$ cat src/rtl/quad_encoder_decoder.sv
// Quadrature encoder front end: sync, glitch filter, 4x decode, velocity.
// Optional index channel enabled by defining QUAD_ENCODER_INDEX_EN.
module quad_encoder_decoder #(
  parameter int POS_W         = 16,
  parameter int VEL_W         = 12,
  parameter int FILT_LEN      = 3,
  parameter int WINDOW_CYCLES = 50000
) (
  input  logic             clk,
  input  logic             rst,
  input  logic             encoder_a,
  input  logic             encoder_b,
  input  logic             encoder_z,
  input  logic             clear_pos,
  input  logic             err_clr,
  output logic [POS_W-1:0] position,
  output logic [VEL_W-1:0] velocity,
  output logic             vel_valid,
  output logic             direction,
  output logic             step_pulse,
  output logic             quad_error,
  output logic             index_seen
);
`ifdef QUAD_ENCODER_INDEX_EN
  localparam int NCH = 3;
`else
  localparam int NCH = 2;
`endif
  localparam int WC_W   = $clog2(WINDOW_CYCLES);
  localparam int AW     = VEL_W + 1;
  localparam int STAB_N = FILT_LEN + 2;
  localparam int AMAX_I = 2**(AW-1) - 1;
  localparam int AMIN_I = -(2**(AW-1));
  localparam int VMAX_I = 2**(VEL_W-1) - 1;
  localparam int VMIN_I = -(2**(VEL_W-1));
  localparam logic signed [AW:0] AMAX = (AW+1)'(AMAX_I);
  localparam logic signed [AW:0] AMIN = (AW+1)'(AMIN_I);
  localparam logic signed [AW:0] VMAX = (AW+1)'(VMAX_I);
  localparam logic signed [AW:0] VMIN = (AW+1)'(VMIN_I);

  typedef enum logic {INIT, RUN} state_e;

  logic [NCH-1:0] raw, s1_q, s2_q, f_q, f_d;
  logic [3:0] cnt_q [NCH];
  logic [3:0] cnt_d [NCH];
  state_e state_q, state_d;
  logic [4:0] stab_q, stab_d;
  logic [1:0] ab, prev_q, prev_d;
  logic [1:0] g_cur, g_prev, g_diff;
  logic stable, load, step, fwd, illegal, idx_rise;
  logic [POS_W-1:0] pos_q, pos_d;
  logic signed [AW-1:0] acc_q, acc_d;
  logic signed [AW:0] delta, sum, acc_sat, vel_sat;
  logic [VEL_W-1:0] vel_q, vel_d;
  logic [WC_W-1:0] win_q, win_d;
  logic win_tc, vv_q, dir_q, dir_d, pulse_q, err_q, err_d;

`ifdef QUAD_ENCODER_INDEX_EN
  logic zprev_q, idx_q;
  assign raw = {encoder_z, encoder_b, encoder_a};
  assign idx_rise = (state_q == RUN) && f_q[2] && !zprev_q;
  assign index_seen = idx_q;

  // Z edge history and sticky index flag (set beats err_clr)
  always_ff @(posedge clk or negedge rst) begin
    if (!rst) begin
      zprev_q <= 1'b0;
      idx_q   <= 1'b0;
    end else begin
      zprev_q <= f_q[2];
      idx_q   <= idx_rise ? 1'b1 : (err_clr ? 1'b0 : idx_q);
    end
  end
`else
  logic z_unused;
  assign z_unused = encoder_z;
  assign raw = {encoder_b, encoder_a};
  assign idx_rise = 1'b0;
  assign index_seen = 1'b0;
`endif

  // Accept a channel change only after FILT_LEN differing samples
  always_comb begin
    for (int i = 0; i < NCH; i++) begin
      f_d[i]   = f_q[i];
      cnt_d[i] = '0;
      if (s2_q[i] != f_q[i]) begin
        if (cnt_q[i] + 4'd1 == 4'(FILT_LEN)) f_d[i] = s2_q[i];
        else cnt_d[i] = cnt_q[i] + 4'd1;
      end
    end
  end

  // Two-flop synchronisers and filter state
  always_ff @(posedge clk or negedge rst) begin
    if (!rst) begin
      s1_q <= '0;
      s2_q <= '0;
      f_q  <= '0;
      for (int i = 0; i < NCH; i++) cnt_q[i] <= '0;
    end else begin
      s1_q <= raw;
      s2_q <= s1_q;
      f_q  <= f_d;
      for (int i = 0; i < NCH; i++) cnt_q[i] <= cnt_d[i];
    end
  end

  // INIT waits for the whole sync+filter path to settle so
  // the post-reset state is loaded, never counted
  assign stable = (s1_q[1:0] == f_q[1:0]) && (s2_q[1:0] == f_q[1:0]);
  always_comb begin
    state_d = state_q;
    stab_d  = '0;
    load    = 1'b0;
    unique case (state_q)
      INIT: begin
        if (stable) begin
          stab_d = stab_q + 5'd1;
          if (stab_q == 5'(STAB_N - 1)) begin
            state_d = RUN;
            load    = 1'b1;
          end
        end
      end
      RUN: state_d = RUN;
      default: state_d = INIT;
    endcase
  end

  // Gray position difference classifies the transition
  assign ab     = {f_q[0], f_q[1]};
  assign g_cur  = {ab[1], ab[1] ^ ab[0]};
  assign g_prev = {prev_q[1], prev_q[1] ^ prev_q[0]};
  assign g_diff = g_cur - g_prev;
  always_comb begin
    step    = 1'b0;
    fwd     = 1'b0;
    illegal = 1'b0;
    prev_d  = (load || state_q == RUN) ? ab : prev_q;
    if (state_q == RUN && ab != prev_q) begin
      unique case (1'b1)
        (g_diff == 2'd1): begin step = 1'b1; fwd = 1'b1; end
        (g_diff == 2'd3): step = 1'b1;
        default: illegal = 1'b1;
      endcase
    end
  end

  // Position, flags, saturating velocity accumulator, window
  assign win_tc = (win_q == WC_W'(WINDOW_CYCLES - 1));
  always_comb begin
    pos_d = pos_q;
    if (idx_rise || clear_pos) pos_d = '0;
    else if (step) pos_d = fwd ? pos_q + POS_W'(1) : pos_q - POS_W'(1);
    dir_d = step ? fwd : dir_q;
    err_d = illegal ? 1'b1 : (err_clr ? 1'b0 : err_q);
    delta = step ? (fwd ? (AW+1)'(1) : '1) : '0;
    sum   = {acc_q[AW-1], acc_q} + delta;
    acc_sat = (sum > AMAX) ? AMAX : ((sum < AMIN) ? AMIN : sum);
    vel_sat = (acc_sat > VMAX) ? VMAX : ((acc_sat < VMIN) ? VMIN : acc_sat);
    vel_d = vel_q;
    acc_d = acc_sat[AW-1:0];
    win_d = win_q + WC_W'(1);
    if (win_tc) begin
      vel_d = vel_sat[VEL_W-1:0];
      acc_d = '0;
      win_d = '0;
    end
  end

  // State and output registers
  always_ff @(posedge clk or negedge rst) begin
    if (!rst) begin
      state_q <= INIT;
      stab_q  <= '0;
      prev_q  <= '0;
      pos_q   <= '0;
      acc_q   <= '0;
      vel_q   <= '0;
      vv_q    <= 1'b0;
      win_q   <= '0;
      dir_q   <= 1'b0;
      pulse_q <= 1'b0;
      err_q   <= 1'b0;
    end else begin
      state_q <= state_d;
      stab_q  <= stab_d;
      prev_q  <= prev_d;
      pos_q   <= pos_d;
      acc_q   <= acc_d;
      vel_q   <= vel_d;
      vv_q    <= win_tc;
      win_q   <= win_d;
      dir_q   <= dir_d;
      pulse_q <= step;
      err_q   <= err_d;
    end
  end

  assign position   = pos_q;
  assign velocity   = vel_q;
  assign vel_valid  = vv_q;
  assign direction  = dir_q;
  assign step_pulse = pulse_q;
  assign quad_error = err_q;
endmodule

$ cat config.mk
export PLATFORM = ihp-sg13g2
export DESIGN_NAME = quad_encoder_decoder
export DESIGN_NICKNAME = d
export VERILOG_FILES = /design/src/rtl/quad_encoder_decoder.sv
export SDC_FILE = /design/constraint.sdc
export NUM_CORES = 1
export LEC_CHECK = 0
export ABC_AREA = 1
export BUFFER_PORTS_ARGS = -buffer_cell sg13g2_buf_1
export CORE_UTILIZATION = 40
export DETAILED_ROUTE_END_ITERATION = 8
export SYNTH_ARGS = -nofsm -noshare
export SYNTH_HDL_FRONTEND = slang
export SYNTH_SLANG_ARGS = --single-unit
$ cat constraint.sdc
create_clock -name clk -period 2.5 [get_ports clk]
set_input_delay 0.375 -clock clk [delete_from_list [all_inputs] [get_ports clk]]
set_output_delay 0.375 -clock clk [all_outputs]
set_load 0.02 [all_outputs]
==> flow_summary.ini, run 1 <==
[timing]
setup_viol = 0
drv_fanout = 1
worst_slack_ns = 0.196
rsz0062_at_grt = yes
hold_violations = 0
fmax_ghz = 0.434
max-slew-margin-rel_pct = 77.2
fin_crit_ns = 2.30
holdWs_ns = 0.164
tightestPinTransition_ns = 0.571
final_max_slew_viol_count = 0
fin_crit_sh_pct = 92.2
fin_skew_ns = 0.00449

[critical_path]
startpoint_type = flip-flop
crit_slowest_cell = dfrbpq_2
crit_fanout = 5
cp_top_family = simple AND/OR/NAND/NOR gates
crit_type = flip-flop to flip-flop
critical_path_buf_inv_count = 2
arrival_ns = 2.47
cp.required_ns = 2.66
path_common_cell = nand2_2
max_stage_delay_ns = 0.19
crit_chain = xnor2_1 -> buf_2 -> xnor2_1 -> nor2_2 -> nand2_2 -> xnor2_1 -> a21oi_2 -> nand2_2 -> nand3_1 -> nand2_1 -> nand3b_1 -> nand2_2 -> nand3b_1 -> nand2_2 -> nand3_1 -> nand2_2 -> nand2_2 -> nand3_1 -> buf_1 -> nand2_1 -> nand2_1 -> nand2_1 -> a21oi_1
critPathCaptureType = flip-flop

[clock_network]
clock_latency_ns = 0.29
cts.sinks = 83
cts_hold_buf = 0
clk_pin_slew_ns = 0.03
cts-htree-levels = 4
cts_tree = built
cts_buffers = 17
clockBufferDepth = 2
ctsRootBufferMaster = buf_8

[cells_and_area]
drive_gt1_share_pct = 10.2
final_cell_area_um2 = 9680
final_common_cell = nand2_1
antenna_cells = 0
nets = 661
final_cell_mix = nand2_1, buf_1, dfrbpq_1, inv_1, nor2_1
syn_to_final_growth_pct = 16.9
stdcell_count = 665

[floorplanning]
die_h_um = 179
die-area_um2 = 32000
fp.dieW_um = 179
rows = 37
start_util_pct = 41.2
core_area_um2 = 20100
ios = 40
taps = 0

[place]
routabilityCongestion = 0.468
hpwl_um = 9960
placed_area_um2 = 8610
port-buffer-count = 37
pre_cts_ws_ns = 0.0841
dp.cells = 615

[global_routing]
grt_max_degree = 17
overflow = 0
grt_pass1_wl_um = 21900
groute.usage.overall_pct = 5.86
antenna_found_initial = 0
grt_pass1_vias = 3739

[routing]
drt_first_pass_iters = 8
drt_iter0_drc = 189
avgViaCountPerCell = 5.70
vias = 3788
ant_nets = 0
wl_per_cell_um = 20.3
drcViolationCount = 0
routed_wirelength_um = 13500

[logic_synthesis]
ys.warnings.count = 1
mappedNetlistArea_um2 = 8280
syn_avg_cell_area_um2 = 14.8
synthCells = 558
yosysSeqAreaShare_pct = 49.1
synth_seq_cells = 83
ys_types = 31
synthesis.nets = 565

[power]
peakVddDrop_v = 0.0172
cellPowerDensity_nw_per_um2 = 369
power.leakage_uw = 0.707

[run]
maxCapViolations = 0

[worst_hold_path]
min-delay-path-class = input pin to flip-flop

[status]
run_status = finished, violations left
violations = max-fanout violations
==> power breakdown <==
part	total, uW	switching, uW	internal, uW
sequential	1910	28.3	1880
clock	1420	442	972
combinational	245	142	102
==> metrics by stage <==
stage | total power [uW] | utilization, % | setup TNS, ns
2_1_floorplan | 2110 | - | 0
6_report | 3570 | 48.2 | 0
5_1_grt | 3680 | 48.2 | -0.0341
3_5_place_dp | 2140 | 42.9 | 0
4_1_cts | 3570 | 47.0 | 0
3_3_place_gp | 2130 | 42.9 | 0
==> timing repair <==
action,in CTS,in global routing
gates resized for setup,0,25
setup endpoints to repair,0,26
setup buffers,0,20
==> layer usage <==
layer   track usage (%)  share of wire [%]  wire [um]  up-vias
Metal2             15.0                 56       7500     1667
Metal3             9.07                 42       5670       67
Metal1                -                  -          -     2054
Metal4           0.0422                2.2        303        0
Metal5                0                  0          0        -
==> final cells by class <==
| type | instances | area (um2) |
|---|---|---|
| Fill cell | 1161 | 10400 |
| Clock buffer | 17 | 749 |
| Clock inverter | 13 | 70.8 |
| Timing Repair Buffer | 95 | 760 |
| Inverter | 59 | 328 |
| Tie cell | 1 | 7.26 |
| Sequential cell | 83 | 4070 |
| Multi-Input combinational cell | 397 | 3690 |
==> worst reg2reg max path, stage delays in order (launching register included) <==
cell	delay (ns)
dfrbpq_2	0.19
xnor2_1	0.09
buf_2	0.10
xnor2_1	0.11
nor2_2	0.08
nand2_2	0.09
xnor2_1	0.14
a21oi_2	0.11
nand2_2	0.05
nand3_1	0.07
nand2_1	0.06
nand3b_1	0.10
nand2_2	0.05
nand3b_1	0.09
nand2_2	0.05
nand3_1	0.09
nand2_2	0.06
nand2_2	0.05
nand3_1	0.08
buf_1	0.15
nand2_1	0.11
nand2_1	0.06
nand2_1	0.07
a21oi_1	0.09
==> cells by family (layout without fill, tap and decap cells) <==
kind of cell | count (synthesis) | after routing | share of synthesized area (%)
xor gates and xnor gates | 37 | 37 | 6.49
AOI/OAI and AO/OA | 78 | 78 | 8.90
and+or+nand+nor | 278 | 278 | 27.9
buffers and inverters | 77 | 184 | 6.64
muxes | 4 | 4 | 0.877
other | 1 | 1 | 0.0877
DFF | 83 | 83 | 49.1
==> cell usage after synthesis <==
cell type	count	area (um2)
nand4_1	4	43.5
nor2b_1	14	127
a221oi_1	1	14.5
a21o_1	3	38.1
inv_1	57	310
dfrbpq_1	83	4070
inv_4	1	10.9
nor2_2	4	43.5
nand2_1	93	675
a22oi_1	1	10.8
mux2_1	4	72.6
buf_1	7	50.8
tielo	1	7.26
xnor2_1	22	319
nand3_1	31	281
and2_1	5	45.4
a21oi_1	37	336
o21ai_1	34	308
nand2_2	18	196
or3_1	1	12.7
nor2_1	68	494
nor3_1	14	127
buf_2	3	27.2
a21oi_2	2	29.0
nand3b_1	6	76.2
buf_4	5	72.6
nor4_1	4	43.5
inv_2	1	7.26
xor2_1	15	218
nand2b_1	16	145
buf_8	3	70.8
==> sequential cells by signal, indices dropped and copies added, names as in the netlist <==
register	cells
vel_valid	1
prev_q	2
step_pulse	1
f_q	2
position	16
direction	1
cnt_q	8
stab_q	5
s1_q	2
state_q	1
velocity	12
win_q	16
acc_q	13
quad_error	1
s2_q	2
==> worst paths after layout <==
check                                          endpoint  cells past startpoint               start  slack (ns)
min in group asynchronous            acc_q[9]$_DFF_PN0_                      1                 rst        0.44
worst min register to register        s2_q[1]$_DFF_PN0_                      0   s1_q[1]$_DFF_PN0_        0.22
worst min-delay path                  s1_q[0]$_DFF_PN0_                      1           encoder_a        0.16
worst max-delay path            velocity[6]$_DFFE_PN0P_                     23  f_q[1]$_DFFE_PN0P_        0.20
max in group asynchronous            win_q[9]$_DFF_PN0_                      4                 rst        1.43
worst max register to register  velocity[6]$_DFFE_PN0P_                     23  f_q[1]$_DFFE_PN0P_        0.20
Power figures use the tool's default switching activity.
==> run 2: changes to the inputs <==
--- a/config.mk
+++ b/config.mk
@@ -6,9 +6,9 @@
 export NUM_CORES = 1
 export LEC_CHECK = 0
 export ABC_AREA = 1
-export BUFFER_PORTS_ARGS = -buffer_cell sg13g2_buf_1
 export CORE_UTILIZATION = 40
 export DETAILED_ROUTE_END_ITERATION = 8
+export DONT_BUFFER_PORTS = 1
 export SYNTH_ARGS = -nofsm -noshare
 export SYNTH_HDL_FRONTEND = slang
 export SYNTH_SLANG_ARGS = --single-unit
==> run 2 against run 1 <==
  * The run still ends with max-fanout violations unresolved
  * Global-route usage is 0.19 points lower
  * Die area stayed put
  * Critical path depth is 3 higher
  * Critical path type unchanged
  * Largest cell class unchanged
  * Highest routed layer unchanged
==> flow_summary.ini, run 2 (synthesis gave the netlist of run 1 again) <==
[status]
run_status = finished, violations left
violations = max-fanout violations

[routing]
vias = 3747
ant_nets = 0
wl_metal2_um = 7300
wl_metal4_um = 382
routed_wirelength_um = 13400
drt_iter0_drc = 297
wl_per_cell_um = 21.3
avgViaCountPerCell = 5.97
drt_first_pass_iters = 4
wl_metal3_um = 5690
highest_layer = Metal4
drcViolationCount = 0

[floorplanning]
die_h_um = 179
core_area_um2 = 20100
ios = 40
rows = 37
fp.dieW_um = 179
taps = 0
start_util_pct = 41.2
die-area_um2 = 32000

[timing]
setup_viol = 0
holdWs_ns = 0.108
hold_violations = 0
tightestPinTransition_ns = 0.487
drv_fanout = 1
tns_ns = 0
rsz0062_at_grt = yes
fmax_ghz = 0.408
fin_crit_ns = 2.45
final_max_slew_viol_count = 0
fin_crit_sh_pct = 98.1
max-slew-margin-rel_pct = 80.6
fin_skew_ns = 0.00311

[critical_path]
startpoint_type = flip-flop
critPathCaptureType = flip-flop
arrival_ns = 2.62
critical_path_buf_inv_count = 16
r2r_slack_ns = 0.05
path_common_cell = buf_1
crit_cells = 26
cp.required_ns = 2.66
r2r_cells = 26
crit_type = flip-flop to flip-flop
max_stage_delay_ns = 0.20
crit_slowest_cell = dfrbpq_2
crit_fanout = 6
cp_top_family = buffers and inverters

[cells_and_area]
final_cell_mix = nand2_1, dfrbpq_1, inv_1, nor2_1, buf_1
antenna_cells = 0
syn_to_final_growth_pct = 13.8
drive_gt1_share_pct = 11.0
fillers = 1152
nets = 624
final_common_cell = nand2_1

[worst_hold_path]
min_path_cells = 0
min-delay-path-class = input pin to flip-flop

[clock_network]
cts.sinks = 83
cts_hold_buf = 0
cts_buffers = 17
clockBufferDepth = 2
ctsRootBufferMaster = buf_8
clk_pin_slew_ns = 0.03
clock_latency_ns = 0.29
cts-htree-levels = 4
cts_tree = built

[place]
routabilityCongestion = 0.462
hpwl_um = 9270
port-buffer-count = 0

[global_routing]
groute.usage.overall_pct = 5.68
overflow = 0
grt_pass1_vias = 3620
antenna_found_initial = 0
grt_pass1_wl_um = 21000
grt_max_degree = 84

[power]
peakVddDrop_v = 0.00688
power.leakage_uw = 0.725
cellPowerDensity_nw_per_um2 = 377

[run]
maxCapViolations = 0
run 2: changes by cell type in the layout (fill, tap and decap cells not counted):
cell / delta
nand2_1: -2
nand2_2: +2
buf_2: -2
buf_4: +1
buf_1: -36
run 2: worst paths after layout:
check / from / end
setup / recovery: f_q[1]$_DFFE_PN0P_ / position[4]$_DFFE_PN0P_
hold / removal: encoder_a / s1_q[0]$_DFF_PN0_
setup reg to reg: f_q[1]$_DFFE_PN0P_ / position[4]$_DFFE_PN0P_
hold reg to reg: s1_q[1]$_DFF_PN0_ / s2_q[1]$_DFF_PN0_
max in group asynchronous: rst / position[14]$_DFFE_PN0P_
min in group asynchronous: rst / acc_q[6]$_DFF_PN0_
run 2: area by class of cell:
cell class / instances / area (um2) / share of cell area, %
Inverter: 59 / 328 / 3.49
Sequential cell: 83 / 4070 / 43.2
Tie cell: 1 / 7.26 / 0.0770
Clock buffer: 17 / 749 / 7.95
Multi-Input combinational cell: 397 / 3700 / 39.2
Clock inverter: 13 / 70.8 / 0.751
Timing Repair Buffer: 58 / 495 / 5.26
run 2: worst reg2reg max path: cells and delay by family (launching register included):
| family | cells | stage delay (ns) |
|---|---|---|
| compound gates | 2 | 0.12 |
| buf+inv | 16 | 1.16 |
| xor+xnor | 2 | 0.27 |
| flops | 1 | 0.20 |
| simple gates | 6 | 0.55 |
run 2: where the power goes:
part	switching [uW]	internal [uW]	total (uW)
Clock	438	972	1410
Sequential	30.2	1880	1910
Combinational	126	100	226
Total	595	2950	3550
run 2: layer usage:
| layer | track usage, % | vias up |
|---|---|---|
| Metal5 | 0 | - |
| Metal4 | 0 | 0 |
| Metal3 | 9.13 | 84 |
| Metal2 | 14.1 | 1675 |
| Metal1 | - | 1988 |
run 2: timing repair:
action,4_1_cts,5_1_grt
setup buffers,0,27
endpoints found under the setup margin,0,24
gates resized for setup,0,24
run 2: through the flow:
stage	setup WS, ns	instances	total power, uW	util, %	cell area [um2]
2_1_floorplan	0.389	558	2110	-	8280
3_3_place_gp	0.176	571	2110	41.4	8300
3_5_place_dp	0.0557	571	2120	41.4	8300
4_1_cts	0.0348	601	3540	45.5	9120
5_1_grt	-0.156	628	3660	46.9	9420
6_report	0.0473	628	3550	46.9	9420
==> run 3: changes to the inputs <==
--- a/config.mk
+++ b/config.mk
@@ -5,7 +5,6 @@
 export SDC_FILE = /design/constraint.sdc
 export NUM_CORES = 1
 export LEC_CHECK = 0
-export ABC_AREA = 1
 export CORE_UTILIZATION = 40
 export DETAILED_ROUTE_END_ITERATION = 8
 export DONT_BUFFER_PORTS = 1
==> run 3 against run 2 <==
  * The flow still finishes with violations (max-fanout violations)
  * First-iteration DRC count shrank 38%
  * Setup slack improved by 0.58 ns
  * Cell count fell by 20%
  * Combinational power decreased by 17%
  * Via count is 8.7% lower
  * Worst hold slack better by 0.0032 ns
  * Clock-buffer cell count stayed put
  * Utilization is 2.8 points lower
  * Synthesized cell count down 11%
  * Cell area down 7.0%
==> flow_summary.ini, run 3 <==
[cells_and_area]
final_cell_mix = dfrbpq_1, nor2_1, inv_1, a21oi_1, xnor2_1
nets = 501
fillers = 1182
final_common_cell = dfrbpq_1
antenna_cells = 0
final_util_pct = 44.1
stdcell_count = 505
syn_to_final_growth_pct = 7.55
drive_gt1_share_pct = 4.36

[logic_synthesis]
syn_avg_cell_area_um2 = 16.4
yosysSeqAreaShare_pct = 49.9
synth_seq_cells = 83
ys_top_cells_by_area = dfrbpq_1, xnor2_1, nor2_1
synthCells = 496
netlist.area_leader.share_pct = 49.9
ys.warnings.count = 1
synth-simple-area-share_pct = 24.9
synth_commonest_cells = dfrbpq_1, nor2_1, a21oi_1
synth_flop_cell = dfrbpq_1
synthesis.nets = 503
ys_types = 32
synth_compound_area_share_pct = 8.44
yosys.area.top_type = dfrbpq_1
synth-xor-area-share_pct = 9.09
synth_comb_area_leader = simple AND/OR/NAND/NOR gates
synth_mux_area_share_pct = 2.01
mappedNetlistArea_um2 = 8140
synth.most_common_cell = dfrbpq_1

[clock_network]
cts.sinks = 83
clockBufferDepth = 2
cts_hold_buf = 0
clock_latency_ns = 0.30
cts-htree-levels = 4
cts_setup_buffers = 0
cts_tree = built
clk_pin_slew_ns = 0.03
ctsRootBufferMaster = buf_8
cts_buffers = 17
cts_resized = 0

[timing]
fin_skew_ns = 0.00594
tns_ns = 0
hold_violations = 0
drv_fanout = 1
max-slew-margin-rel_pct = 84.2
setup_viol = 0
final_max_slew_viol_count = 0
rsz0062_at_grt = no
fmax_ghz = 0.533
fin_crit_sh_pct = 75.0
tightestPinTransition_ns = 0.397
fin_crit_ns = 1.87

[floorplanning]
ios = 40
core_area_um2 = 19900
taps = 0
die_h_um = 178
rows = 37
die-area_um2 = 31600
start_util_pct = 41.0
fp.dieW_um = 178

[routing]
ant_nets = 0
wl_per_cell_um = 26.0
wl_metal2_um = 7130
drt_first_pass_iters = 4
drt_iter0_drc = 183
vias = 3420
drcViolationCount = 0
avgViaCountPerCell = 6.77
wl_metal3_um = 5590
wl_metal4_um = 406
highest_layer = Metal4
routed_wirelength_um = 13100

[critical_path]
critPathCaptureType = flip-flop
arrival_ns = 2.04
cp.required_ns = 2.67
crit_type = flip-flop to flip-flop
crit_fanout = 8
startpoint_type = flip-flop

[status]
run_status = finished, violations left
violations = max-fanout violations

[power]
p_int_uw = 2910
peakVddDrop_v = 0.00996
p_seq_share_pct = 54.6
p_sw_uw = 602
power.leakage_uw = 0.743
pwr-share-clk_pct = 40.1
power_uw = 3520
pwr-share-comb_pct = 5.3
cellPowerDensity_nw_per_um2 = 402
switching_share_pct = 17.1

[global_routing]
groute.usage.overall_pct = 5.93
antenna_found_initial = 0
grt_pass1_vias = 3475
grt_pass1_wl_um = 21700
grt_max_degree = 84
overflow = 0

[place]
hpwl_um = 9440
port-buffer-count = 0
routabilityCongestion = 0.473
dp.cells = 475

[run]
maxCapViolations = 0

[worst_hold_path]
min-delay-path-class = input pin to flip-flop
## run 3: cells by family after synthesis
kind of cell    after synthesis
buf+inv                      61
compound gates               71
xor+xnor                     51
mux                           9
simple gates                220
flops                        83
other cells                   1
## run 3: worst max-delay path, cell delays in order (launching register included)
cell and delay [ns]:
dfrbpq_1 0.28, xor2_1 0.31, nand3_1 0.32, buf_1 0.20, nand3_1 0.10, a22oi_1 0.17, buf_1 0.19, o21ai_1 0.12
a21oi_1 0.06
## run 3: area by class of cell
cell class                      count  area, um2  share of cell area (%)
Sequential cell                    83       4070                    46.4
Multi-Input combinational cell    351       3620                    41.3
Clock buffer                       17        749                    8.55
Inverter                           25        136                    1.55
Timing Repair Buffer               15        109                    1.24
Clock inverter                     13       70.8                   0.808
Tie cell                            1       7.26                  0.0829
## run 3: final timing paths
check	slack, ns	cells after the start	endpoint	startpoint
max in group asynchronous	2.26	0	acc_q[11]$_DFF_PN0_	rst
min in group asynchronous	0.18	0	win_q[0]$_DFF_PN0_	rst
max	0.63	8	velocity[4]$_DFFE_PN0P_	f_q[0]$_DFFE_PN0P_
min	0.11	0	s1_q[1]$_DFF_PN0_	encoder_b
min reg2reg	0.22	0	s2_q[0]$_DFF_PN0_	s1_q[0]$_DFF_PN0_
max reg2reg	0.63	8	velocity[4]$_DFFE_PN0P_	f_q[0]$_DFFE_PN0P_
## run 3: metal layers
metal | up-vias | global-route usage (%)
Metal1 | 1773 | -
Metal5 | - | 0
Metal4 | 0 | 0.115
Metal3 | 79 | 8.75
Metal2 | 1568 | 15.6
## run 3: power groups by stage
| stage | combinational, uW | clock, uW | sequential [uW] |
|---|---|---|---|
| 2_1_floorplan | 204 | 0 | 1910 |
| 3_3_place_gp | 180 | 0 | 1930 |
| 3_5_place_dp | 186 | 0 | 1940 |
| 4_1_cts | 185 | 1440 | 1920 |
| 5_1_grt | 211 | 1490 | 1930 |
| 6_report | 187 | 1410 | 1920 |
## run 3: through the flow
| step | setup slack, ns | cell area (um2) | hold WS, ns |
|---|---|---|---|
| 2_1_floorplan | 1.05 | 8140 | 0.201 |
| 3_3_place_gp | 0.684 | 7940 | 0.209 |
| 3_5_place_dp | 0.653 | 7940 | 0.220 |
| 4_1_cts | 0.649 | 8760 | 0.0985 |
| 5_1_grt | 0.407 | 8760 | 0.0910 |
| 6_report | 0.625 | 8760 | 0.111 |
